**config.mk**
```make
export PLATFORM = asap7
export DESIGN_NAME = stream_switch
export DESIGN_NICKNAME = d
export VERILOG_FILES = /design/src/rtl/core_pkg.sv /design/src/rtl/result_fifo.sv /design/src/rtl/stream_switch.sv
export SDC_FILE = /design/constraint.sdc
export NUM_CORES = 1
export LEC_CHECK = 0
export BUFFER_PORTS_ARGS = -buffer_cell BUFx2_ASAP7_75t_R
export CAP_MARGIN = 10
export CORE_ASPECT_RATIO = 1.75
export CORE_MARGIN = 1
export CORE_UTILIZATION = 52
export CORNER = WC
export CTS_CLUSTER_DIAMETER = 10
export DETAILED_ROUTE_END_ITERATION = 8
export GPL_TIMING_DRIVEN = 0
export MAX_ROUTING_LAYER = M5
export PLACE_DENSITY = 0.89
export SLEW_MARGIN = 10
export SYNTH_ARGS = -nofsm -noshare
export SYNTH_HDL_FRONTEND = slang
export SYNTH_SLANG_ARGS = --single-unit
export TNS_END_PERCENT = 20
```
**constraint.sdc**
```tcl
# times in ps, capacitances in fF
create_clock -name clk -period 440 [get_ports clk]
set_input_delay 66 -clock clk [delete_from_list [all_inputs] [get_ports clk]]
set_output_delay 66 -clock clk [all_outputs]
set_load 5 [all_outputs]
```
**src/rtl/core_pkg.sv**
```systemverilog
// Shared encodings and record types for the stream switch and its result queue.
package core_pkg;
  localparam int DEF_FIFO_DEPTH = 4;
  localparam int DEF_MAX_HOPS   = 3;

  localparam logic [1:0] CLS_WEIGHT = 2'b00;
  localparam logic [1:0] CLS_CONFIG = 2'b01;
  localparam logic [1:0] CLS_DATA   = 2'b10;

  // One in-flight operand waiting on a tile result.
  typedef struct packed {
    logic       vld;
    logic [1:0] tile;
    logic [1:0] hops;
  } pend_t;

  typedef struct packed {
    logic [7:0] data;
    logic [1:0] tile;
  } res_t;
endpackage

```
**src/rtl/result_fifo.sv**
```systemverilog
// In-order result queue; push and pop may coincide, count is exposed for credit.
module result_fifo import core_pkg::*; #(
  parameter  int DEPTH = DEF_FIFO_DEPTH,
  localparam int CW    = $clog2(DEPTH + 1),
  localparam int AW    = (DEPTH > 1) ? $clog2(DEPTH) : 1
) (
  input  logic          clk,
  input  logic          rst_n,
  input  logic          push_i,
  input  res_t          push_data_i,
  input  logic          pop_i,
  output res_t          head_o,
  output logic [CW-1:0] count_o
);
  res_t          mem_q [DEPTH];
  logic [AW-1:0] wr_q, rd_q;
  logic [CW-1:0] cnt_q;
  logic          pop;

  function automatic logic [AW-1:0] inc(input logic [AW-1:0] p);
    return (p == AW'(DEPTH - 1)) ? '0 : p + AW'(1);
  endfunction

  assign pop     = pop_i & (cnt_q != '0);
  assign head_o  = mem_q[rd_q];
  assign count_o = cnt_q;

  always_ff @(posedge clk) begin
    if (push_i) mem_q[wr_q] <= push_data_i;
  end

  always_ff @(posedge clk or negedge rst_n) begin
    if (!rst_n) begin
      wr_q  <= '0;
      rd_q  <= '0;
      cnt_q <= '0;
    end else begin
      if (push_i) wr_q <= inc(wr_q);
      if (pop)    rd_q <= inc(rd_q);
      case ({push_i, pop})
        2'b10:   cnt_q <= cnt_q + CW'(1);
        2'b01:   cnt_q <= cnt_q - CW'(1);
        default: cnt_q <= cnt_q;
      endcase
    end
  end
endmodule

```
**src/rtl/stream_switch.sv**
```systemverilog
// Drives four tile ports from a tagged byte stream, mirrors tile chaining config,
// re-injects chained results and queues terminal results downstream.
module stream_switch import core_pkg::*; #(
  parameter int FIFO_DEPTH = DEF_FIFO_DEPTH,
  parameter int MAX_HOPS   = DEF_MAX_HOPS
) (
  input  logic        clk,
  input  logic        rst_n,
  input  logic [7:0]  in_data,
  input  logic [1:0]  in_dest,
  input  logic        in_valid,
  output logic        in_ready,
  output logic [31:0] tile_data_out,
  input  logic [31:0] tile_data_in,
  output logic [7:0]  out_data,
  output logic [1:0]  out_tile,
  output logic        out_valid,
  input  logic        out_ready
);
  localparam int CW = $clog2(FIFO_DEPTH + 1);

  logic [3:0][7:0] port_q, port_d;
  logic [3:0]      has_next_q, has_next_d;
  logic [3:0][1:0] next_q, next_d;
  pend_t           s1_q, s1_d, s2_q;
  logic [3:0][7:0] tdi;
  logic [7:0]      r;
  logic            fwd, accept, push;
  logic [CW-1:0]   fifo_cnt;
  res_t            head;

  assign tdi = tile_data_in;
  assign r   = tdi[s2_q.tile];
  assign fwd = s2_q.vld & has_next_q[s2_q.tile] & (int'(s2_q.hops) < MAX_HOPS);

  // Credit counts every operand still able to land in the queue.
  assign in_ready = !fwd &
                    ((int'(fifo_cnt) + int'(s1_q.vld) + int'(s2_q.vld)) < FIFO_DEPTH);
  assign accept   = in_valid & in_ready;
  assign push     = s2_q.vld & !fwd;

  always_comb begin
    port_d     = port_q;
    has_next_d = has_next_q;
    next_d     = next_q;
    s1_d       = '0;
    if (fwd) begin
      port_d[next_q[s2_q.tile]] = {CLS_DATA, r[5:0]};
      s1_d = '{vld: 1'b1, tile: next_q[s2_q.tile], hops: s2_q.hops + 2'd1};
    end else if (accept) begin
      port_d[in_dest] = in_data;
      if (in_data[7]) s1_d = '{vld: 1'b1, tile: in_dest, hops: 2'd0};
      if (in_data[7:6] == CLS_CONFIG) begin
        has_next_d[in_dest] = 1'b1;
        next_d[in_dest]     = in_data[5:4];
      end
    end
  end

  always_ff @(posedge clk or negedge rst_n) begin
    if (!rst_n) begin
      port_q     <= '0;
      has_next_q <= '0;
      next_q     <= '0;
      s1_q       <= '0;
      s2_q       <= '0;
    end else begin
      port_q     <= port_d;
      has_next_q <= has_next_d;
      next_q     <= next_d;
      s1_q       <= s1_d;
      s2_q       <= s1_q;
    end
  end

  result_fifo #(.DEPTH(FIFO_DEPTH)) u_fifo (
    .clk        (clk),
    .rst_n      (rst_n),
    .push_i     (push),
    .push_data_i('{data: r, tile: s2_q.tile}),
    .pop_i      (out_ready),
    .head_o     (head),
    .count_o    (fifo_cnt)
  );

  assign tile_data_out = port_q;
  assign out_valid     = (fifo_cnt != '0);
  assign out_data      = head.data;
  assign out_tile      = head.tile;
endmodule

```
Word level (Yosys, flattened, before mapping)

Memories as Yosys holds them, arrays and structs flattened.
Index checks and enable logic that the tools add are counted.

$add $sub $neg: 7
Multipliers: 0
Div/mod/pow operators: 0
$lt $le $gt $ge: 7
Equal/unequal tests: 5
Shift operators: 0
Mux-type cells: 27
Bitwise gates (word level): 8
Reduce and logical (&&, ||, !) cells: 7

Operators by type and width:

| kind                                                                   | count |
|---|---|
| 32-bit bitwise mux                                                     | 2 |
| 32-bit 2-to-1 mux                                                      | 2 |
| 8-bit demux with 2-bit select                                          | 2 |
| 8-bit 2-to-1 mux                                                       | 3 |
| 8-bit binary-select mux with 2-bit select                              | 1 |
| 5-bit 2-to-1 mux                                                       | 3 |
| 2-bit by 3-bit < comparator with 1-bit output (second input constant)  | 3 |
| 8-bit bitwise mux                                                      | 1 |
| 2-bit 2-to-1 mux                                                       | 4 |
| 2-bit by 1-bit adder with 2-bit output (second input constant)         | 3 |
| 1-bit bitwise AND                                                      | 6 |
| 2-bit == test (second input constant)                                  | 3 |
| 3-bit case mux with 2 select lines                                     | 1 |
| 4-bit by 1-bit adder with 5-bit output                                 | 1 |
| 5-bit by 3-bit < comparator with 1-bit output (second input constant)  | 1 |
| 3-bit by 1-bit adder with 4-bit output                                 | 1 |
| 2-bit binary-select mux with 2-bit select                              | 1 |
| 2-bit demux with 2-bit select                                          | 1 |
| 2-bit by 1-bit == test with 1-bit output (second input constant)       | 2 |
| 2-bit by 1-bit >= comparator with 1-bit output (second input constant) | 2 |
| 1-bit 2-to-1 mux                                                       | 4 |
| 4-bit OR                                                               | 1 |
| 2-bit nonzero test                                                     | 2 |
| 3-bit by 1-bit adder with 3-bit output (second input constant)         | 1 |
| 9 further kinds                                                        | 10 |

Register bits: 61
Latch bits: 0
Bits in writable memories: 40
ROM bits: 0
Input port bits: 46
Word-level logic and storage cells: 80
Memories kept: 1

Memory list:

| memory       | words | bits a word | rd ports | clocked after memory_dff | wr ports | RTL line          | source |
|---|---|---|---|---|---|---|---|
| u_fifo.mem_q | 4     | 10          | 1        | 0                        | 1        | result_fifo.sv:15 | `res_t mem_q [DEPTH];` |

Logic depth before layout (Yosys ltp)

Gate-level depths: netlist (run 1).

Depth in word-level cells: 9
Depth in mapped cells: 10

Hierarchy

Synthesis (run 1) repeated with hierarchy kept, for this count alone.

Cell total of the unflattened synthesis: 603
Area total of the unflattened synthesis: 79.607 um2

Modules (own cells, without submodules):

| module        | times used | cells an instance | area an instance (um2) | seq. area each (um2) |
|---|---|---|---|---|
| stream_switch | 1          | 353               | 47.895                 | 20.470 |
| result_fifo   | 1          | 250               | 31.712                 | 14.318 |

Worst setup path after synthesis (run 1)

No wires, ideal clock.

Kind: register to register
Start: reg s2_q[2] (netlist name)
End: reg port_q, in the netlist tile_data_out[22]
Data arrival time: 429.5 ps
Setup slack: -23.4 ps
Cell stages (with the launch flop): 11
Path buffers: 4
Clock period less this slack: 463.4 ps
Cell sequence: DFFASRHQNx1 BUFx6f BUFx6f OR2x2 OAI21x1 AO21x1 AND3x1 BUFx4f AO21x1 BUFx6f AO21x2

Word-level cells in the longest chain between the ends: 8
Elaborated cells between the ends (all ways): 17
Those cells by class: order compare: 2; mux: 8; bitwise: 4; reduce/logical: 3

RTL lines:

| what                                                                                                   | RTL line                                 | source |
|---|---|---|
| from (decl)                                                                                            | stream_switch.sv:25                      | `pend_t s1_q, s1_d, s2_q;` |
| from (signal assigned)                                                                                 | stream_switch.sv:72                      | `s2_q <= s1_q;` |
| 2-bit binary-select mux with 2-bit select or 1-bit binary-select mux with 2-bit select (tied branches) | stream_switch.sv:48, stream_switch.sv:34 |  |
| 2-bit 2-to-1 mux (implied by the code) or 1-bit 2-to-1 mux (tied branches)                             | stream_switch.sv:48, stream_switch.sv:34 |  |
| 2-bit by 3-bit < comparator with 1-bit output (implied by the code), or another cell as far along      | stream_switch.sv:48                      | `port_d[next_q[s2_q.tile]] = {CLS_DATA, r[5:0]};` |
| 1-bit logical AND (implied by the code) or 1-bit bitwise AND (tied branches)                           | stream_switch.sv:48, stream_switch.sv:34 |  |
| 8-bit 2-to-1 mux (implied by the code) or 1-bit logical NOT (tied branches)                            | stream_switch.sv:48, stream_switch.sv:37 |  |
| 8-bit demux with 2-bit select or 1-bit bitwise AND (tied branches)                                     | stream_switch.sv:48, stream_switch.sv:37 |  |
| 32-bit bitwise mux or 1-bit bitwise AND (tied branches)                                                | stream_switch.sv:48, stream_switch.sv:39 |  |
| 32-bit 2-to-1 mux or 2-bit nonzero test (tied branches)                                                | --                                       |  |
| to (signal assigned)                                                                                   | stream_switch.sv:68                      | `port_q <= port_d;` |
| to (decl)                                                                                              | stream_switch.sv:22                      | `logic [3:0][7:0] port_q, port_d;` |

Parallel ways exist; a longest one is shown, timed or not. The select of a mux whose other input is x is not followed.
A chain may end at the register's enable or synchronous reset.

Worst setup path in the final report (run 1)

Start: reg s2_q[2] (netlist name)
End: out in_ready

Word-level cells in the longest chain between the ends: 6

RTL lines:

| what                                      | RTL line            | source |
|---|---|---|
| 1-bit binary-select mux with 2-bit select | stream_switch.sv:34 | `assign fwd = s2_q.vld & has_next_q[s2_q.tile] & (int'(s2_q.hops) < MAX_HOPS);` |
| 1-bit 2-to-1 mux (implied by the code)    | stream_switch.sv:34 |  |
| 1-bit bitwise AND (2 in series)           | stream_switch.sv:34 |  |
| 1-bit logical NOT                         | stream_switch.sv:37 | `assign in_ready = !fwd &` |
| 1-bit bitwise AND                         | stream_switch.sv:37 |  |
| to (decl)                                 | stream_switch.sv:12 | `output logic in_ready,` |

No other way between the ends. The select of a mux whose other input is x is not followed.

==> results of run 1 <==
-- per-stage QoR --
stage               instances  total power, mW
floorplan                 613             1.09
global placement          817             1.22
detailed placement        819             1.24
CTS                       854             1.39
global route              873             1.47
finish                    873             1.43
-- Yosys cell counts (all sizes together) --
cell / n
XOR2: 2
NAND2: 41
OR3: 2
AND3: 14
OA21: 35
OA22: 1
AO22: 14
OAI21: 17
TIEHI: 1
AND5: 3
AOI22: 13
XNOR2: 5
AO211: 2
AO221: 1
OAI22: 12
AO21: 61
INV: 67
NOR2: 20
MAJ: 1
AO32: 12
NAND3: 1
DFFHQN: 40
AND2: 25
DFFASRHQN: 61
OA211: 16
BUF: 46
AOI21: 3
OR2: 24
AND4: 7
OR4: 4
AOI211: 2
-- power by group --
part / total (mW) / switching (mW) / internal [mW]
logic: 0.860 / 0.448 / 0.411
registers: 0.446 / 0.0690 / 0.376
clock network: 0.120 / 0.0808 / 0.0388
-- critical path: stages, from the launching register on --
cell and delay (ps):
DFFASRHQNx1_ASAP7_75t_R 106, BUFx6f_ASAP7_75t_R 40, AND2x4_ASAP7_75t_R 30, AO211x2_ASAP7_75t_R 38, AO21x2_ASAP7_75t_R 44, BUFx12f_ASAP7_75t_R 28
OA211x2_ASAP7_75t_R 60, BUFx6f_ASAP7_75t_R 34
-- final timing paths --
| kind | to | depth (start not counted) |
|---|---|---|
| setup / recovery | in_ready | 7 |
| setup reg to reg | tile_data_out[27]$_DFFE_PN0P_ | 11 |
| max in group asynchronous | tile_data_out[22]$_DFFE_PN0P_ | 3 |
| hold / removal | tile_data_out[3]$_DFFE_PN0P_ | 3 |
| min in group clk | tile_data_out[29]$_DFFE_PN0P_ | 3 |
| hold reg to reg | s2_q[0]$_DFF_PN0_ | 1 |
-- cell families after synthesis --
kind of cell               after synthesis  share of synthesized area (%)
AOI/OAI and AO/OA                      189                           27.6
buffers and inverters                  113                           9.22
xor gates and xnor gates                 7                           1.45
adders and majority gates                1                          0.170
DFF                                    101                           45.1
and+or+nand+nor                        141                           16.4
other                                    1                         0.0567
-- layout by cell type (no fill, tap or decap), types with 3 or more instances in the layout --
cell type	instances
BUFx3_ASAP7_75t_R	31
BUFx4_ASAP7_75t_R	9
NOR2x1_ASAP7_75t_R	17
DFFASRHQNx1_ASAP7_75t_R	61
OAI22x1_ASAP7_75t_R	12
AO32x1_ASAP7_75t_R	12
AO22x2_ASAP7_75t_R	14
DFFHQNx1_ASAP7_75t_R	40
OR2x2_ASAP7_75t_R	24
BUFx6f_ASAP7_75t_R	20
AND5x2_ASAP7_75t_R	3
OAI21x1_ASAP7_75t_R	17
AO21x2_ASAP7_75t_R	4
AOI21x1_ASAP7_75t_R	3
BUFx2_ASAP7_75t_R	117
OA211x2_ASAP7_75t_R	16
TIEHIx1_ASAP7_75t_R	61
OA21x2_ASAP7_75t_R	35
XNOR2x2_ASAP7_75t_R	5
AOI22x1_ASAP7_75t_R	13
AND2x2_ASAP7_75t_R	23
AO21x1_ASAP7_75t_R	57
AND4x1_ASAP7_75t_R	6
OR4x1_ASAP7_75t_R	3
AND3x1_ASAP7_75t_R	11
INVx1_ASAP7_75t_R	63
NOR2x2_ASAP7_75t_R	3
INVx3_ASAP7_75t_R	3
BUFx12f_ASAP7_75t_R	3
NAND2x1_ASAP7_75t_R	41
-- flip-flops by register name, indices dropped and copies added, names as in the netlist --
name            count
u_fifo.wr_q         2
u_fifo.mem_q       40
s2_q                5
u_fifo.count_o      3
u_fifo.rd_q         2
has_next_q          4
tile_data_out      32
s1_q                5
next_q              8
-- routing by layer --
metal	global-route usage (%)	vias to the layer above	wire length, µm
M7	-	-	0
M6	-	0	0
M5	3.20	0	69
M4	2.07	82	132
M3	25.9	404	1050
M2	18.7	3190	504
M1	-	2205	-
-- cell type report --
class | count | area share (%)
Clock buffer | 9 | 0.940
Inverter | 67 | 3.09
Tap cell | 118 | 3.52
Buffer | 40 | 4.59
Clock inverter | 7 | 1.40
Sequential cell | 101 | 35.6
Timing Repair Buffer | 132 | 11.0
Multi-Input combinational cell | 338 | 37.1
Tie cell | 61 | 2.73
-- what timing repair did --
item                       in CTS  in global routing
pin swaps                      20                 17
hold buffers                    2                  4
setup buffers                  18                 18
resized for setup              49                 21
setup endpoints to repair      96                104
hold endpoints to repair       11                  5
cloned                          2                  0
==> metrics.log, run 1 <==
[metrics] fraction of final layout cells with drive strength greater than 1: 44.0%
[metrics] total of max-cap violations: 0
[metrics] placement row count: 59
[metrics] I/O Pins: 90
[metrics] fraction of synthesized cell area taken by the top area cell type: 30.0%
[metrics] maximum number of pins on one net before global-route repair: 30
[metrics] detailed-placement wirelength estimate: 1310 µm
[metrics] count of distinct cell types in the synthesized netlist: 37
[metrics] die width: 11.2 µm
[metrics] final cell utilization of the core: 66.8%
[metrics] Post-layout nets: 796
[metrics] wire length of the first global-routing pass: 2690 µm
[metrics] Worst-Skew Late Latency: 100 ps
[metrics] maximum clock insertion buffer count: 2
[metrics] Finished Cell Area: 97.7 µm²
[metrics] Final Hold Viols: 0
[metrics] FMAX: 1830 MHz
[metrics] post-synth top area cell: DFFASRHQNx1_ASAP7_75t_R
[metrics] clock buffers created by TritonCTS: 9
[metrics] category of the worst setup path launch point: flip-flop
[metrics] CTS HTree Levels: 3
[metrics] die area: 203 µm²
[metrics] time the final worst path needs with I/O delays and setup: 547 ps
[metrics] area taken by flip-flops and latches: 34.8 µm²
[metrics] Max FO, Critical Path: 5
[metrics] total power divided by cell area: 14600 mW/mm²
[metrics] relative max-transition margin: 69.4%
[metrics] setup repair after global routing missed its margin: yes
[metrics] minimum setup slack in the final design: -107 ps
[metrics] total area of multi-input combinational cells: 36.3 µm²
[metrics] first-pass detailed-route iteration total: 4
[metrics] total routing usage reported by global routing: 13.6%
[metrics] tightest hold margin: 7.37 ps
[metrics] worst setup path startpoint: s2_q[2]$_DFF_PN0_
[metrics] Gate Count Post-Synth: 553
[metrics] total via count after detailed routing: 5881
[metrics] type of the most critical hold path: primary input to async pin
[metrics] type of the worst setup path: flip-flop to primary output
[metrics] grt total ovfl: 0
[metrics] Crit path arrival time: 481 ps
[metrics] violated checks: setup timing
[metrics] post-CTS clock slew at the launch and capture registers of the worst setup and hold paths: 48 ps
[metrics] worst endpoint required time: 374 ps
[metrics] cells taking the most area after synthesis: DFFASRHQNx1_ASAP7_75t_R 30%, DFFHQNx1_ASAP7_75t_R 15%, AO21x1_ASAP7_75t_R 6.7%
[metrics] routed wire length: 1760 µm
[metrics] # fillers: 659
[metrics] synthesized area per cell: 0.140 µm²
[metrics] number of DRC violations after detailed routing: 0
[metrics] number of vias per cell after detailed routing: 6.74
[metrics] total inserted antenna cells: 0
[metrics] register bit total from synthesis: 101
[metrics] final worst clock skew: 9.33 ps
[metrics] Synth-to-Final Area Change: 26.6%
[metrics] RD Place Congestion: 0.620
[metrics] post-synthesis instance area: 77.2 µm²
[metrics] part of the cycle the worst path needs: 124%
[metrics] endpoint class of the critical path: primary output
[metrics] reported leakage power: 1020 nW
[metrics] post-detailed-route count of antenna-violating nets: 0
[metrics] register-to-register path setup slack: -78 ps
[metrics] outcome: complete, but fails checks
[metrics] clock root buffer: BUFx4_ASAP7_75t_R
[metrics] VDD IR max: 0.00535 V
[metrics] final count of pins violating max slew: 0
[metrics] transition time of the tightest slew-check pin: 98.0 ps
[metrics] number of buffers inserted by port buffering: 86
[metrics] initial standard-cell utilization of the core: 52.8%
[metrics] share of the yosys chip area belonging to registers: 45.1%
[metrics] DIE HEIGHT: 18.1 µm
[metrics] pre-CTS setup slack: -73.8 ps
[metrics] TNS Setup: -4918 ps
[metrics] Placed Area: 90.6 µm²
[metrics] Crit Reg-Reg Startpoint: s2_q[2]$_DFF_PN0_
[metrics] count of routing violations after the opening detailed-route iteration: 120
[metrics] count of endpoints failing setup in the final report: 100
[metrics] yosys warns: 1
[metrics] average wire per cell in the routed design: 2.01 µm
[metrics] number of clock sinks: 101
[metrics] TritonCTS clock tree: built
[metrics] number of global-route vias before repair: 5663
[metrics] Core Box Area: 146 µm²
No activity file was read; power rests on OpenSTA's default activity.
==> inputs of run 2 (changes only) <==
- CORE_UTILIZATION: 52 -> 53
- CTS_BUF_LIST: default -> BUFx4_ASAP7_75t_R BUFx8_ASAP7_75t_R
- PLACE_DENSITY: 0.89 -> 0.9
==> run 2 against run 1 <==
  * The flow still finishes with violations (setup timing)
  * Fmax up 1.0%
  * Combinational power hardly changed
  * Setup slack better by 5.6 ps
  * Routed wire length is 1.8% lower
  * Die area shrank 1.6%
  * Highest routed layer unchanged
==> metrics.log, run 2 (synthesis gave the netlist of run 1 again) <==
[metrics] outcome: complete, but fails checks
[metrics] violated checks: setup timing
[metrics] average wire per cell in the routed design: 2.00 µm
[metrics] relative max-transition margin: 65.8%
[metrics] critical path depth: 7
[metrics] depth of the worst register-to-register path: 10
[metrics] DIE HEIGHT: 18.0 µm
[metrics] part of the cycle the worst path needs: 123%
[metrics] area taken by flip-flops and latches: 34.8 µm²
[metrics] number of buffer and inverter instances along the worst setup path: 3
[metrics] total area of multi-input combinational cells: 35.6 µm²
[metrics] post-CTS clock slew at the launch and capture registers of the worst setup and hold paths: 49 ps
[metrics] number of clock sinks: 101
[metrics] I/O Pins: 90
[metrics] number of global-route vias before repair: 5651
[metrics] total via count after detailed routing: 5917
[metrics] Crit Reg-Reg Startpoint: s2_q[2]$_DFF_PN0_
[metrics] count of routing violations after the opening detailed-route iteration: 200
[metrics] flip-flop count of the largest register, all copies and words added: 40
[metrics] most repeated library cell on the critical path: BUFx6f_ASAP7_75t_R
[metrics] transition time of the tightest slew-check pin: 109 ps
[metrics] minimum setup slack in the final design: -101 ps
[metrics] largest reg by FF count: u_fifo.mem_q
[metrics] capturing point of the worst reg2reg path: tile_data_out[22]$_DFFE_PN0P_
[metrics] total power divided by cell area: 14700 mW/mm²
[metrics] Worst-Skew Late Latency: 99 ps
[metrics] number of DRC violations after detailed routing: 0
[metrics] detailed-placement wirelength estimate: 1280 µm
[metrics] GRT busiest layer: M3
[metrics] clock buffers created by TritonCTS: 9
[metrics] Final Hold Viols: 0
[metrics] Core Box Area: 142 µm²
[metrics] wire length on M4: 143 µm
[metrics] grt total ovfl: 0
[metrics] total of max-cap violations: 0
[metrics] register-to-register path setup slack: -82 ps
[metrics] category of the worst setup path launch point: flip-flop
[metrics] endpoint class of the critical path: primary output
[metrics] final worst clock skew: 8.73 ps
[metrics] Crit path arrival time: 475 ps
[metrics] global-route M4 utilization: 1.95%
[metrics] maximum clock insertion buffer count: 2
[metrics] final count of pins violating max slew: 0
[metrics] type of the most critical hold path: primary input to async pin
[metrics] time the final worst path needs with I/O delays and setup: 541 ps
[metrics] VDD IR max: 0.00532 V
[metrics] final cell utilization of the core: 67.9%
[metrics] setup repair after global routing missed its margin: yes
[metrics] count of endpoints failing setup in the final report: 98
[metrics] placement row count: 58
[metrics] TritonCTS clock tree: built
[metrics] FMAX: 1850 MHz
[metrics] reported leakage power: 1020 nW
[metrics] RD Place Congestion: 0.605
[metrics] worst endpoint required time: 374 ps
[metrics] number of buffers inserted by port buffering: 86
[metrics] die width: 11.1 µm
[metrics] fraction of final layout cells with drive strength greater than 1: 42.7%
[metrics] wire length of the first global-routing pass: 2730 µm
[metrics] initial standard-cell utilization of the core: 54.3%
[metrics] CTS HTree Levels: 3
[metrics] number of vias per cell after detailed routing: 6.87
[metrics] ordered cell list for the critical path: BUFx6f, AND2x4, AO211x2, AO21x2, BUFx12f, OA211x2, BUFx6f
[metrics] top cell family by delay on the critical path: compound AO/OA/AOI/OAI gates
[metrics] type of the worst setup path: flip-flop to primary output
[metrics] worst setup path startpoint: s2_q[2]$_DFF_PN0_
[metrics] commonest non-fill, non-tap cells in the layout: 106 x BUFx2_ASAP7_75t_R, 63 x INVx1_ASAP7_75t_R, 61 x DFFASRHQNx1_ASAP7_75t_R, 61 x TIEHIx1_ASAP7_75t_R, 56 x AO21x1_ASAP7_75t_R
[metrics] CP max stage cell: DFFASRHQNx1_ASAP7_75t_R
[metrics] # fillers: 647
[metrics] largest stage delay on the critical path: 105 ps
[metrics] global-route M3 utilization: 25.4%
[metrics] maximum number of pins on one net before global-route repair: 30
[metrics] Post-layout nets: 786
[metrics] M2 track demand over resource: 19.7%
[metrics] clock root buffer: BUFx4_ASAP7_75t_R
[metrics] detailed-routing wirelength on M2: 496 µm
[metrics] post-detailed-route count of antenna-violating nets: 0
[metrics] end point of the critical path: in_ready
[metrics] die area: 200 µm²
[metrics] Max FO, Critical Path: 6
[metrics] first-pass detailed-route iteration total: 4
[metrics] Synth-to-Final Area Change: 25.0%
[metrics] total routing usage reported by global routing: 13.8%
[metrics] most frequent standard cell in the layout excluding fill and tap cells: BUFx2_ASAP7_75t_R
[metrics] routed wire length: 1720 µm
[metrics] Routed M3 length: 1000 µm
[metrics] total inserted antenna cells: 0
[metrics] tightest hold margin: 10.6 ps
run 2: layer usage:
layer	share of wire, %	vias to the layer above
M1	-	2185
M3	58	440
M4	8.3	88
M7	0	-
M5	4.6	0
M2	29	3204
M6	0	0
run 2: final cells by class:
class                      count  share of cell area [%]
tap                          116                    3.50
tie                           61                    2.76
inverter                      67                    3.14
clock inverter                 7                    1.13
buffer                        40                    4.94
clock buffer                   9                   0.952
sequential                   101                    36.0
timing repair buffer         122                    10.7
multi-input combinational    338                    36.9
run 2: per-stage QoR:
| step | worst slack [ps] | power [mW] | std cells | TNS, ps | instance area, µm² |
|---|---|---|---|---|---|
| after detailed placement | -69.3 | 1.23 | 817 | -2896 | 90.5 |
| final | -101 | 1.42 | 861 | -4303 | 96.5 |
| after global routing | -117 | 1.46 | 861 | -5557 | 96.5 |
| after floorplan | -16.7 | 1.09 | 613 | -475 | 80.2 |
| after CTS | -119 | 1.40 | 852 | -4835 | 95.5 |
| after global placement | -63.0 | 1.22 | 815 | -2657 | 89.9 |
run 2: report_power, final:
group / internal, mW / leakage, nW / switching (mW)
clock: 0.0375 / 27.0 / 0.0765
sequential: 0.376 / 265 / 0.0682
combinational: 0.412 / 725 / 0.445
total: 0.825 / 1020 / 0.589
run 2: worst reg2reg max path, stage by stage (launching register included):
cell and delay, ps:
DFFASRHQNx1_ASAP7_75t_R 105, BUFx6f_ASAP7_75t_R 41, INVx3_ASAP7_75t_R 18, AO211x2_ASAP7_75t_R 42, AO21x2_ASAP7_75t_R 40, BUFx2_ASAP7_75t_R 54
AND3x1_ASAP7_75t_R 52, BUFx6f_ASAP7_75t_R 36, AO21x1_ASAP7_75t_R 36, BUFx6f_ASAP7_75t_R 36, AO21x2_ASAP7_75t_R 35
run 2: how the worst min path moves through the flow:
stage,start,endpoint,slack (ps),cells past startpoint
after global routing,rst_n,tile_data_out[26]$_DFFE_PN0P_,3,3
after CTS,in_data[3],tile_data_out[27]$_DFFE_PN0P_,0.4,3
after detailed placement,s1_q[0]$_DFF_PN0_,s2_q[0]$_DFF_PN0_,70,1
after global placement,s1_q[0]$_DFF_PN0_,s2_q[0]$_DFF_PN0_,69,1
after floorplan,rst_n,has_next_q[0]$_DFFE_PN0P_,38,0
final,rst_n,tile_data_out[26]$_DFFE_PN0P_,11,3
run 2: timing repair:
action / in CTS / in global routing
setup buffers: 19 / 7
gates cloned: 2 / 0
hold endpoints to repair: 13 / 4
pin swaps: 13 / 17
hold buffers: 3 / 3
gates resized for setup: 61 / 11
endpoints found under the setup margin: 97 / 103
